--- src/rtl/mem_port_arbiter.sv ---
// mem_port_arbiter
// Shares one memory port between the instruction-fetch requester and the
// load/store requester. Conflicts are resolved round-robin. One memory
// transaction is in flight at a time, and it is sequenced by a small FSM.
//
// Ports
//   clk, n_rst                  clock; synchronous active-low reset
//   fetch_req_valid/_ready      fetch read request handshake
//   fetch_addr                  fetch byte address
//   fetch_resp_valid/_data      one-cycle response pulse and its held data
//   data_req_valid/_ready       load/store request handshake
//   data_we, data_addr,
//   data_wdata                  store flag, byte address, store data
//   data_resp_valid/_data       one-cycle response pulse; data is 0 for stores
//   mem_req, mem_we, mem_addr,
//   mem_wdata                   memory strobe and command (all zero when idle)
//   mem_rdata                   memory read data, valid READ_LATENCY cycles after mem_req
module mem_port_arbiter #(
   parameter int XLEN         = 32,
   parameter int READ_LATENCY = 1
) (
   input  logic            clk,
   input  logic            n_rst,
   input  logic            fetch_req_valid,
   output logic            fetch_req_ready,
   input  logic [XLEN-1:0] fetch_addr,
   output logic            fetch_resp_valid,
   output logic [XLEN-1:0] fetch_resp_data,
   input  logic            data_req_valid,
   output logic            data_req_ready,
   input  logic            data_we,
   input  logic [XLEN-1:0] data_addr,
   input  logic [XLEN-1:0] data_wdata,
   output logic            data_resp_valid,
   output logic [XLEN-1:0] data_resp_data,
   output logic            mem_req,
   output logic            mem_we,
   output logic [XLEN-1:0] mem_addr,
   output logic [XLEN-1:0] mem_wdata,
   input  logic [XLEN-1:0] mem_rdata
);

   localparam logic [3:0] RL = 4'(READ_LATENCY);

   typedef enum logic [1:0] {IDLE, ISSUE, WAIT, RESP} state_t;

   state_t          state, state_nxt;
   logic [3:0]      cnt, cnt_nxt;
   logic            last_grant;   // 0 = fetch, 1 = data
   logic            owner;        // 0 = fetch, 1 = data
   logic            we_r;
   logic [XLEN-1:0] addr_r;
   logic [XLEN-1:0] wdata_r;
   logic [XLEN-1:0] fetch_rdata_r;
   logic [XLEN-1:0] data_rdata_r;
   logic            arb_state;
   logic            grant_fetch;
   logic            grant_data;

   // Ready is masked during reset so that no handshake completes which the
   // reset would then silently drop.
   always_comb begin
      arb_state   = (state == IDLE) || (state == RESP);
      grant_fetch = n_rst && arb_state && fetch_req_valid &&
                    (!data_req_valid || last_grant);
      grant_data  = n_rst && arb_state && data_req_valid &&
                    (!fetch_req_valid || !last_grant);
   end

   always_comb begin
      state_nxt = state;
      cnt_nxt   = cnt;
      case (state)
         IDLE, RESP: begin
            if (grant_fetch || grant_data) state_nxt = ISSUE;
            else                           state_nxt = IDLE;
         end
         ISSUE: begin
            if (we_r) begin
               state_nxt = RESP;
            end else begin
               state_nxt = WAIT;
               cnt_nxt   = 4'd1;
            end
         end
         WAIT: begin
            if (cnt == RL) state_nxt = RESP;
            else           cnt_nxt   = cnt + 4'd1;
         end
         default: state_nxt = IDLE;
      endcase
   end

   always_ff @(posedge clk) begin
      if (!n_rst) begin
         state         <= IDLE;
         cnt           <= '0;
         last_grant    <= 1'b0;
         owner         <= 1'b0;
         we_r          <= 1'b0;
         addr_r        <= '0;
         wdata_r       <= '0;
         fetch_rdata_r <= '0;
         data_rdata_r  <= '0;
      end else begin
         state <= state_nxt;
         cnt   <= cnt_nxt;
         if (grant_fetch || grant_data) begin
            owner      <= grant_data;
            last_grant <= grant_data;
            we_r       <= grant_data & data_we;
            addr_r     <= grant_data ? data_addr  : fetch_addr;
            wdata_r    <= grant_data ? data_wdata : '0;
         end
         // Only the data requester can issue a write, so a store clears its
         // response register.
         if (state == ISSUE && we_r) data_rdata_r <= '0;
         if (state == WAIT && cnt == RL) begin
            if (owner) data_rdata_r  <= mem_rdata;
            else       fetch_rdata_r <= mem_rdata;
         end
      end
   end

   assign fetch_req_ready  = grant_fetch;
   assign data_req_ready   = grant_data;
   assign mem_req          = (state == ISSUE);
   assign mem_we           = mem_req & we_r;
   assign mem_addr         = mem_req ? addr_r  : '0;
   assign mem_wdata        = mem_req ? wdata_r : '0;
   assign fetch_resp_valid = (state == RESP) && !owner;
   assign data_resp_valid  = (state == RESP) && owner;
   assign fetch_resp_data  = fetch_rdata_r;
   assign data_resp_data   = data_rdata_r;

endmodule

--- config.mk ---
export PLATFORM = ihp-sg13g2
export DESIGN_NAME = mem_port_arbiter
export DESIGN_NICKNAME = d
export VERILOG_FILES = /design/src/rtl/mem_port_arbiter.sv
export SDC_FILE = /design/constraint.sdc
export NUM_CORES = 1
export LEC_CHECK = 0
export ABC_AREA = 1
export BUFFER_PORTS_ARGS = -buffer_cell sg13g2_buf_2
export CORE_UTILIZATION = 47
export CTS_CLUSTER_DIAMETER = 150
export DETAILED_ROUTE_END_ITERATION = 7
export PLACE_DENSITY = 0.76
export SLEW_MARGIN = 20
export SYNTH_ARGS = -nofsm -noshare
export SYNTH_HDL_FRONTEND = slang
export SYNTH_SLANG_ARGS = --single-unit
export TNS_END_PERCENT = 1
--- constraint.sdc ---
create_clock -name clk -period 1.1 [get_ports clk]
set_clock_uncertainty 0.1 [all_clocks]
set_input_delay 0.055 -clock clk [delete_from_list [all_inputs] [get_ports clk]]
set_output_delay 0.055 -clock clk [all_outputs]
set_load 0.01 [all_outputs]
---- After elaboration in Yosys (flattened, before gate mapping) ----
Cells that the tools add are included.
Widths: inputs -> output; s select.
word-level totals
  register bits ........................... 136
  output and inout port bits .............. 134
  word-level logic and storage cells ...... 54
  bits of input ports ..................... 133
operators by class
  equality and inequality tests ........... 7
  muxes and demuxes ....................... 14
  bitwise gates (word level) .............. 3
  add/subtract/negate cells ............... 1
  reductions and logical operators ........ 21
operators by type and width
  operator             count
  $mux 32              7
  $logic_and 1x1->1    9
  $mux 4               2
  $pmux 4 s2           1
  $ne 2x2->1 const B   3
  $pmux 2 s3           1
  $add 4x1->4 const B  1
  $eq 2x2->1 const B   2
  $eq 4x1->1 const B   1
  $logic_or 1x1->1     4
  $logic_not 1->1      3
  $reduce_and 3->1     1
  $and 1x1->1          2
  $eq 2x1->1 const B   1
  $logic_not 2->1      1
  $mux 1               2
  $mux 2               1
  $reduce_and 2->1     1
  $reduce_bool 2->1    1
  $reduce_or 2->1      1
  $not 1->1            1

---- Logic depth before layout (Yosys ltp) ----
Gate-level depths: netlist of the first run.
  depth after elaboration ................. 8
  mapped depth ............................ 10
  gate-level depth less buffers ........... 8

---- Least setup slack after synthesis of the first run ----
Ideal clock, no wire load.
  path type ............................... reg2reg
  start ................................... register state[0]
  end ..................................... register addr_r[25]
  stages on the path, launching flop included .. 9
  path buffers ............................ 2
  clock period less this slack ............ 1.058 ns
  arrival time ............................ 0.838 ns
  required time ........................... 0.880 ns
  setup slack ............................. 0.042 ns
  library setup time ...................... 0.120 ns
  cell sequence ........................... dfrbpq_1 -> xnor2_1 -> nand2_2 -> nor2_2 -> buf_8 -> buf_8 -> nand2_1 -> nor2b_1 -> nor2_1
between the ends
  longest elaborated chain between the ends .. 6
  elaborated cells on any way between the ends .. 10
  classes of those cells .................. eq/ne (1); mux (1); reduce/logical (8)
RTL lines
  item                                                RTL line  RTL
  from (decl)                                         47        state_t state, state_nxt;
  from (signal assigned)                              106       state <= state_nxt;
  $eq 2x2->1 or $logic_not 2->1 (tied branches)       63        arb_state = (state == IDLE) || (state == RESP);
  $logic_or 1x1->1 *                                  63
  $logic_and 1x1->1 *                                 64, 66
  $logic_and 1x1->1 (on tied branches) (2 in series)  66, 64
  $mux 32 or $logic_or 1x1->1 (tied branches)         112, 108
  to (signal assigned)                                112       addr_r <= grant_data ? data_addr : fetch_addr;
  to (decl)                                           52        logic [XLEN-1:0] addr_r;
Mark *: on every way between the ends. The rest lies on a longest branch, timed or not.
A chain may end at the register's enable or synchronous reset.

---- Worst setup path after layout of the first run ----
  start ................................... register state[0]
  end ..................................... register addr_r[17]
Same word-level chain as after synthesis.

==> results of run 1 <==
[worst max-delay path, cell delays in order, from the launching register on]
cell      delay, ns
dfrbpq_2       0.21
xnor2_1        0.13
buf_1          0.13
nand3_1        0.13
buf_8          0.13
buf_1          0.08
buf_4          0.09
nand2_1        0.06
nand2_1        0.09
nor2b_1        0.07
nor2_1         0.04
[cells in the final DEF, fill, tap and decap left out, drive strengths merged]
cell	instances
dlygate4sd3	130
dfrbpq	136
inv	54
nand2	243
tiehi	136
nor2b	65
nand2b	1
buf	463
xnor2	2
nor3	68
a21oi	73
o21ai	33
dlygate4sd2	1
nand3	8
nor2	136
[timing repair]
action                                  4_1_cts  5_1_grt
endpoints found under the hold margin       131        0
setup buffers                                15        7
gates resized for setup                     112      107
pin swaps                                     8       20
endpoints found under the setup margin      183      203
hold buffers                                131        0
[through the flow]
step / util (%) / cells / hold slack (ns)
finish: 82.5 / 1549 / 0.00876
global route: 82.5 / 1549 / 0.0213
CTS: 80.2 / 1543 / 0.00738
detailed placement: 63.4 / 1340 / 0.140
global placement: 63.4 / 1340 / 0.136
floorplan: - / 1012 / 0.0695
[metal layers]
layer | wire length, microns | up-vias | track usage [%]
Metal5 | 156 | - | 0
Metal4 | 5110 | 16 | 1.54
Metal3 | 19300 | 663 | 20.8
Metal2 | 24100 | 4313 | 36.1
Metal1 | - | 4094 | -
[report_power, final]
part           total (mW)  internal [mW]  switching [mW]
Clock                6.31           4.33            1.98
Sequential           7.39           7.25           0.140
Combinational        3.54           1.74            1.80
[registers in the layout (all words and copies together), names as in the netlist]
signal and flops:
we_r 1, wdata_r 32, owner 1, state 2, fetch_resp_data 32, data_resp_data 32
cnt 4, addr_r 32
[kinds of logic after synthesis]
group | after synthesis
simple gates | 521
flops | 136
buf+inv | 111
compound gates | 106
xor+xnor | 2
other cells | 1
[final timing paths]
| kind | from | slack [ns] | end |
|---|---|---|---|
| hold / removal | n_rst | 0.009 | data_resp_data[24] |
| setup / recovery | state[0] | -0.27 | addr_r[17] |
| setup reg to reg | state[0] | -0.27 | addr_r[17] |
| hold reg to reg | fetch_resp_data[5] | 0.20 | fetch_resp_data[5] |
[final cells by class]
cell class / instances / area, sq um
tie cells: 136 / 987
fillers: 852 / 4680
clock inverters: 8 / 43.5
clock buffers: 49 / 1500
repair buffers: 545 / 6850
flip-flops and latches: 136 / 6670
multi-input cells: 629 / 5670
inverters: 46 / 283
==> run metrics, run 1 <==
Clock Path Buffers 3; Synth Area per Inst 14.5 sq um; drt via density ~5.9; clock root buffer buf_8; Core ar. ~27000 sq um; die area 39900 sq um; PnR Total Power 17.2 mW; layout cell share with drive strength beyond 1 35.7%; Fin. Hold Viols 0; Slew @ Worst Pin 0.238 ns; setup_tns -21.82 ns; final setup vio count around 180; Routed Antenna Nets 0; period utilization 124%; cell with the most instances after synthesis nand2_1; total routed wirelength 48700 microns; Synth top area share 52.2%; worst skew pair latency 0.37 ns; setup slack at placement -0.122 ns; max-cap violations 0; routed len/inst 31.4 microns; gp weighted congestion 0.598; max-fanout violation count 1; VDD IR-drop max 15.2 mV; clock tree sinks 136; Data required, critical path 1.25 ns; FP Rows 43; HPWL after DPL between 20000 and 30000 microns; final std cell area, no fill 22000 sq um; largest net degree at the start of global routing 17; Hold Path Depth 4; Seq/Total Area, Yosys a little over half; first-pass GRT wire length 63600 microns; CTS tree done; Max Clock Freq ~0.73 GHz; unique cell type count in the Yosys netlist 22; Num CTS Buffers 49; pwr/cell area 784 nW/um^2; kind of critical path register to register; fin crit period between 1 and 1.5 ns; Slew headroom 90.5%; total gr overflow 0; RSZ-0062 raised after global routing true; initial antenna violation count 0; synth top area cells dfrbpq_1 52%, nand2_1 14%, nor2_1 7.6%, a21oi_1 5.1%, nor3_1 4.8%; Final Net Count 1676; Hold Crit Class input pin to register; Synth area leader dfrbpq_1; # DRC 0; post-synthesis compound-gate area fraction under 10%; io pins around 270; Lkg Pwr 549 nW; Die X-Extent about 200 microns; XOR/XNOR share of the synthesized area less than 1%; area delta synth->final 72.5%; I/O Buffers 266; die height 200 microns; Synth Flop Type dfrbpq_1; r2r worst-path depth 10; H-tree depth 5; starting density of the core a little under half; status finished, violations left; Worst Path Max Fanout 7; Max Slew Vio Count 0; total number of vias 9086; DRT iter0 DRCs roughly 870; dpl cell area approximately 17000 sq um; synthesis-stage register bit count 136; Arr. time, crit path 1.52 ns; synth cell count leaders 240 x nand2_1, 136 x dfrbpq_1, 133 x nor2_1, 72 x a21oi_1, 68 x nor3_1; failing checks max-fanout violations, negative setup slack; drt pass-1 iters 5; # Taps 0; synth warn 1; CP Launch Type register; final setup margin -0.268 ns; Post-Syn Instances just under 900; Mapped Area 12800 sq um; Simple-Gate Fraction of Synth Area 31.9%; clock transition at the registers of the reported paths 0.03 ns; post-synthesis mux area share 0%; CP endpoint kind register; GRT Util Overall 14.2%; antenna cell count 0; number of global-route vias before repair 8504; largest family of logic cells by synthesized area simple AND/OR/NAND/NOR gates
Note: power is estimated with default switching activity, not from simulation.
==> run 2: changes to the inputs <==
Settings changed: CAP_MARGIN set to 5, CORE_ASPECT_RATIO set to 0.6, PLACE_DENSITY 0.76 to 0.79.
==> run 2 against run 1 <==
  * The flow still finishes with violations (max-fanout violations, negative setup slack)
  * Flip-flop and latch count is the same
  * Non-clock buffer count grew 6
  * Combinational power shrank 4%
  * Global-route usage shrank 0.72 points
  * Maximum frequency shrank 0.44%
  * Largest cell class unchanged
  * Via count shrank 6.2%
  * Highest routed layer unchanged
  * Final area grew 0.11%
  * Total power shrank 1.4%
  * Cell count grew 0.39%
  * Count of clock-buffer cells in the layout is the same
  * Utilization grew 0.77 points
  * Die area grew 0.95%
==> run metrics, run 2 (same netlist as run 1, synthesis figures left out) <==
status finished, violations left; failing checks max-fanout violations, negative setup slack; CP Launch Type register; Hold EP addr_r[7]; Arr. time, crit path 1.50 ns (-0.02 ns); max-fanout violation count 1 (unchanged); max-cap violations 0 (unchanged); reg2reg end wdata_r[15]; PnR Total Power 17.0 mW (-1.4%); Fin. Hold Viols 0 (unchanged); CTS tree done; largest stage delay on the critical path 0.20 ns (about the same); Worst Path Max Fanout 8 (+1); Slew headroom 90.8% (+0.32 points); Data required, critical path 1.22 ns (-0.03 ns); antenna cell count 0 (unchanged); clock tree sinks 136 (unchanged); period utilization 125% (+0.55 points); number of global-route vias before repair 8407 (-1.1%); fin crit period 1.37 ns (+0.00606 ns); die area 40300 sq um (+0.95%); r2r startpoint state[0]; Final Net Count 1682 (+0.36%); layout cell share with drive strength beyond 1 35.4% (-0.33 points); Num CTS Buffers 49 (unchanged); most frequent cells in the layout 288 x buf_2, 216 x nand2_1, 136 x tiehi, 133 x dfrbpq_1, 132 x dlygate4sd3_1; Critical-path top delay cell dfrbpq_2; HPWL after DPL 26600 microns (+2.9%); Slew @ Worst Pin 0.230 ns (-0.00806 ns); clock transition at the registers of the reported paths 0.03 ns (about the same); total number of vias 8520 (-6.2%); Die X-Extent 248 microns (+24%); Clock Path Buffers 3 (unchanged); Core ar. 26500 sq um (-0.82%); worst skew pair latency 0.36 ns (about the same); commonest non-fill, non-tap cell in the layout buf_2; Buf/Inv on CP 5 (+1); routed len/inst 27.9 microns (-11%); total routed wirelength 43300 microns (-11%); post-layout util 83.2% (+0.77 points); final setup margin -0.274 ns (-0.00606 ns); CP endpoint kind register; area delta synth->final 72.7%; R2R setup slack -0.27 ns (about the same); kind of critical path register to register; I/O Buffers 266 (unchanged); FP Rows 33 (-23%); Hold Crit Class input pin to register; VDD IR-drop max 18.8 mV (+24%); Lkg Pwr 518 nW (-5.6%); io pins 267 (unchanged); total gr overflow 0 (unchanged); Routed Antenna Nets 0 (unchanged); final setup vio count 183 (+4.0%); drt pass-1 iters 5 (unchanged); # DRC 0 (unchanged); Crit path max-delay family buffers and inverters; largest net degree at the start of global routing 17 (unchanged); starting density of the core 48.2% (+0.39 points); clock root buffer buf_8; GRT Util Overall 13.4% (-0.72 points); critical path, cell by cell buf_2 -> nand2_2 -> buf_1 -> nand2_1 -> nor2_2 -> o21ai_1 -> buf_4 -> buf_8 -> buf_2 -> nand2_1 -> a21oi_1; drt via density 5.48 (-6.6%); RSZ-0062 raised after global routing true; Hold Path Depth 7 (+3); pwr/cell area 772 nW/um^2 (-1.5%); Hold Crit Start n_rst; r2r worst-path depth 11 (+1); # Taps 0 (unchanged); first-pass GRT wire length 62000 microns (-2.5%); initial antenna violation count 0 (unchanged); Max Slew Vio Count 0 (unchanged); DRT iter0 DRCs 628 (-28%); H-tree depth 5 (unchanged); die height 163 microns (-19%); Max Clock Freq 0.728 GHz (-0.44%); gp weighted congestion 0.560 (-6.3%)
run 2: worst reg2reg max path: cells and delay by family (launching register included):
| kind | cells | stage delay [ns] |
|---|---|---|
| compound gates | 2 | 0.16 |
| buf+inv | 5 | 0.53 |
| flops | 1 | 0.20 |
| simple gates | 4 | 0.25 |
run 2: power breakdown:
part	internal [mW]	switching [mW]	total, mW
clock network	4.33	1.91	6.23
registers	7.25	0.121	7.37
logic	1.75	1.65	3.40
run 2: area by class of cell:
cell class	instances	area [sq um]
Sequential cell	136	6670
Timing Repair Buffer	551	6920
Multi-Input combinational cell	629	5630
Fill cell	915	4440
Tie cell	136	987
Clock inverter	8	43.5
Clock buffer	49	1500
Inverter	46	274
run 2: repair_timing:
action	CTS	global route
resized for setup	124	99
hold endpoints to repair	131	0
setup buffers	6	10
setup endpoints to repair	195	205
hold buffers	132	0
pin swaps	9	6
gates cloned	0	0
run 2: routing by layer:
layer | share of wire [%] | GRT usage [%] | up-vias | routed length, microns
Metal1 | - | - | 4084 | -
Metal2 | 54 | 36.4 | 3927 | 23600
Metal3 | 37 | 18.2 | 507 | 15900
Metal4 | 8.9 | 1.65 | 2 | 3860
Metal5 | 0.028 | 0 | - | 12
run 2: per-stage QoR:
| step | std cells | setup TNS, ns | area [sq um] | hold WS (ns) | worst slack [ns] |
|---|---|---|---|---|---|
| final | 1555 | -30.28 | 22000 | 0.0662 | -0.274 |
| after global routing | 1555 | -43.99 | 22000 | 0.0571 | -0.327 |
| after CTS | 1545 | -20.51 | 21400 | -0.0114 | -0.226 |
| after detailed placement | 1350 | -6.96 | 16900 | 0.136 | -0.126 |
| after global placement | 1350 | -3.84 | 16900 | 0.136 | -0.0750 |
| after floorplan | 1012 | 0 | 13700 | 0.0695 | 0.0416 |
run 2: worst max path at each step:
stage,slack [ns],to,cells past startpoint,startpoint
finish,-0.27,wdata_r[15],11,state[0]
global placement,-0.08,wdata_r[22],9,state[0]
detailed placement,-0.13,wdata_r[29],9,state[1]
global route,-0.33,wdata_r[5],11,state[1]
CTS,-0.23,mem_wdata[26],7,state[0]
floorplan,0.04,addr_r[25],8,state[0]
==> run 3: changes to the inputs <==
Settings changed: ABC_AREA 1 to unset, CORE_UTILIZATION 47 to 45, PLACE_DENSITY 0.79 to 0.78.
==> run 3 against run 2 <==
  * The run still ends with max-fanout violations, negative setup slack unresolved
  * Sequential share of layout area up 2.7 points
  * Cell count down 14%
  * First-iteration DRC count down 9.4%
  * Synthesized cell count down 24%
  * Global-route usage up 0.26 points
  * Synthesized area down 11%
  * Count of clock-buffer cells in the layout unchanged
  * Utilization down 1.4 points
  * Register-to-register slack worse by 0.07 ns
  * Critical endpoint is now data_req_ready
  * Non-clock buffer count down 8
  * Final area down 8.1%
  * Flip-flop and latch count unchanged
==> run metrics, run 3 <==
gp weighted congestion 0.585 (+4.5%); Worst Path Max Fanout 3 (-5); final setup margin -0.347 ns (-0.0729 ns); DRT iter0 DRCs 569 (-9.4%); H-tree depth 5 (unchanged); clock tree sinks 136 (unchanged); Crit. Startpoint state[0]; io pins 267 (unchanged); share of total power in sequential cells 42.5% (-0.9 points); R2R setup slack -0.34 ns (-0.07 ns); r2r startpoint state[0]; clock transition at the registers of the reported paths 0.02 ns (about the same); sequential cell area 6670 sq um (about the same); post-layout util 81.9% (-1.4 points); synth top area cells dfrbpq_1 59%, o21ai_1 7.9%, a21oi_1 5.6%, nand3_1 5.3%, and2_1 5.2%; Synth area leader dfrbpq_1; commonest non-fill, non-tap cell in the layout buf_2; GRT Util Overall 13.7% (+0.26 points); Multi-input gate area 3950 sq um (-30%); layout cell share with drive strength beyond 1 32.7% (-2.7 points); Clock Power Share 32.7% (-4.0 points); Sw Pwr 4.49 mW (+22%); Synth Area per Inst 17.1 sq um (+18%); Final Net Count 1465 (-13%); max-cap violations 0 (unchanged); routed len/inst 31.5 microns (+13%); synth cell count leaders 136 x dfrbpq_1, 99 x o21ai_1, 70 x a21oi_1, 69 x nand2_1, 66 x nand3_1; Post-Syn Instances 664 (-24%); # DRC 0 (unchanged); Lkg Pwr 520 nW (+0.31%); # Taps 0 (unchanged); fin crit period 1.45 ns (+0.0729 ns); drt pass-1 iters 5 (unchanged); failing checks max-fanout violations, negative setup slack; drt via density 5.81 (+6.0%); number of global-route vias before repair 7724 (-8.1%); r2r worst-path depth 9 (-2); die area 37900 sq um (-5.8%); Sw Share 23.5% (+1.9 points); worst skew pair latency 0.36 ns (about the same); total routed wirelength 42100 microns (-2.7%); Fin. Hold Viols 0 (unchanged); I/O Buffers 266 (unchanged); period utilization 132% (+6.6 points); largest net degree at the start of global routing 17 (unchanged); Hold Crit Class input pin to register; cell with the most instances after synthesis dfrbpq_1; die height 158 microns (-2.8%); unique cell type count in the Yosys netlist 27 (+23%); Max Slew Vio Count 0 (unchanged); HPWL after DPL 23800 microns (-11%); Die X-Extent 240 microns (-3.1%); area delta synth->final 78.3%; setup slack at placement -0.115 ns (+0.0112 ns); Synth Flop Type dfrbpq_1; Fillers 807 (-12%); pwr/cell area 943 nW/um^2 (+22%); RSZ-0062 raised after global routing true; most frequent cells in the layout 294 x buf_2, 136 x tiehi, 134 x dfrbpq_1, 131 x dlygate4sd3_1, 99 x o21ai_1; starting density of the core 45.9% (-2.3 points); total number of vias 7773 (-8.8%); total gr overflow 0 (unchanged); FP Rows 32 (-3.0%); VDD IR-drop max 51.9 mV (+180%); Slew headroom 92.8% (+2.0 points); Gate power share 24.8% (+4.8 points); Seq/Total Area, Yosys 58.7% (+6.5 points); Routed Antenna Nets 0 (unchanged); Max Clock Freq 0.691 GHz (-5.0%); Core ar. 24700 sq um (-6.5%); CP Launch Type register; P_int 14.6 mW (+9.7%); max-fanout violation count 1 (unchanged); Slew @ Worst Pin 0.180 ns (-0.0503 ns); synthesis-stage register bit count 136 (unchanged); Clock Path Buffers 3 (unchanged); Arr. time, crit path 1.29 ns (-0.21 ns); kind of critical path register to primary output; CP endpoint kind primary output; CTS tree done; antenna cell count 0 (unchanged); Data required, critical path 0.94 ns (-0.28 ns); clock root buffer buf_8; Synth top area share 58.7% (+6.5 points); initial antenna violation count 0 (unchanged); Mapped Area 11400 sq um (-11%); reg2reg end addr_r[7]; first-pass GRT wire length 58400 microns (-5.8%); crit path to data_req_ready; Num CTS Buffers 49 (unchanged); synth warn 1 (unchanged); final setup vio count 203 (+11%); status finished, violations left
-- run 3: cell types whose count changed in the layout (fill, tap and decap cells not counted), sizes merged, moves of 3 or more --
cell / previous run / this run
o21ai: 33 / 99
buf: 468 / 461
inv: 54 / 45
nor2: 136 / 5
nor2b: 65 / 3
nor3: 68 / 1
a22oi: 0 / 34
and2: 0 / 65
nand3: 8 / 66
nand4: 0 / 3
a21oi: 73 / 70
nand2b: 1 / 4
nand2: 243 / 69
-- run 3: worst min path at each step --
stage,startpoint,end,cells past startpoint
after floorplan,mem_rdata[0],fetch_resp_data[0],2
after global placement,data_wdata[25],wdata_r[25],3
after detailed placement,data_wdata[23],wdata_r[23],3
after CTS,data_req_valid,state[0],5
after global routing,data_req_valid,state[0],5
final,data_req_valid,state[0],5
-- run 3: cell families (layout without fill, tap and decap cells) --
logic type                count (synthesis)  after routing  synth area share (%)
AOI/OAI and AO/OA                       205            205                  17.0
xor gates and xnor gates                  1              1                 0.128
buffers and inverters                    98            637                  7.22
DFF                                     136            136                  58.7
muxes                                     1              1                 0.160
other                                     1            136                0.0639
and+or+nand+nor                         222            222                  16.7
-- run 3: worst max-delay path, cell delays in order, from the launching register on --
cell      delay [ns]
dfrbpq_2        0.19
xnor2_1         0.13
buf_1           0.10
nand4_1         0.13
buf_4           0.13
inv_8           0.03
buf_16          0.07
buf_16          0.07
buf_8           0.06
-- run 3: final cells by class --
type	count	share of cell area [%]
clock inverters	8	0.215
inverters	37	1.06
multi-input cells	429	19.5
repair buffers	543	34.0
flip-flops and latches	136	32.9
tie cells	136	4.87
clock buffers	49	7.43
-- run 3: metal layers --
layer   vias to the layer above  track usage (%)  part of all wire, %  wire length (microns)
Metal4                       30             1.67                  8.7                   3650
Metal3                      519             19.7                   40                  16600
Metal5                        -            0.146                 0.41                    172
Metal2                     3627             35.6                   51                  21700
Metal1                     3597                -                    -                      -
-- run 3: what timing repair did --
action / 4_1_cts / 5_1_grt
endpoints found under the setup margin: 197 / 204
setup buffers: 14 / 4
hold buffers: 131 / 0
resized for setup: 64 / 29
pin swaps: 57 / 32
endpoints found under the hold margin: 132 / 0
cloned: 0 / 0
-- run 3: stage by stage --
step / area, sq um / setup TNS (ns) / hold slack (ns) / power [mW] / instances
floorplan: 12400 / -0.869 / 0.0739 / 9.76 / 799
global placement: 15700 / -4.04 / 0.145 / 11.1 / 1132
detailed placement: 15700 / -10.11 / 0.148 / 11.2 / 1132
CTS: 20000 / -26.63 / -0.0112 / 18.3 / 1334
global route: 20200 / -51.04 / 0.0124 / 19.7 / 1338
finish: 20200 / -40.81 / 0.00903 / 19.1 / 1338
-- run 3: power groups by stage --
stage	clock [mW]	combinational (mW)	sequential (mW)
after global placement	0	3.05	8.07
after CTS	6.20	4.08	8.06
after global routing	6.53	5.01	8.16
after detailed placement	0	3.10	8.10
final	6.25	4.73	8.11
after floorplan	0	1.74	8.02
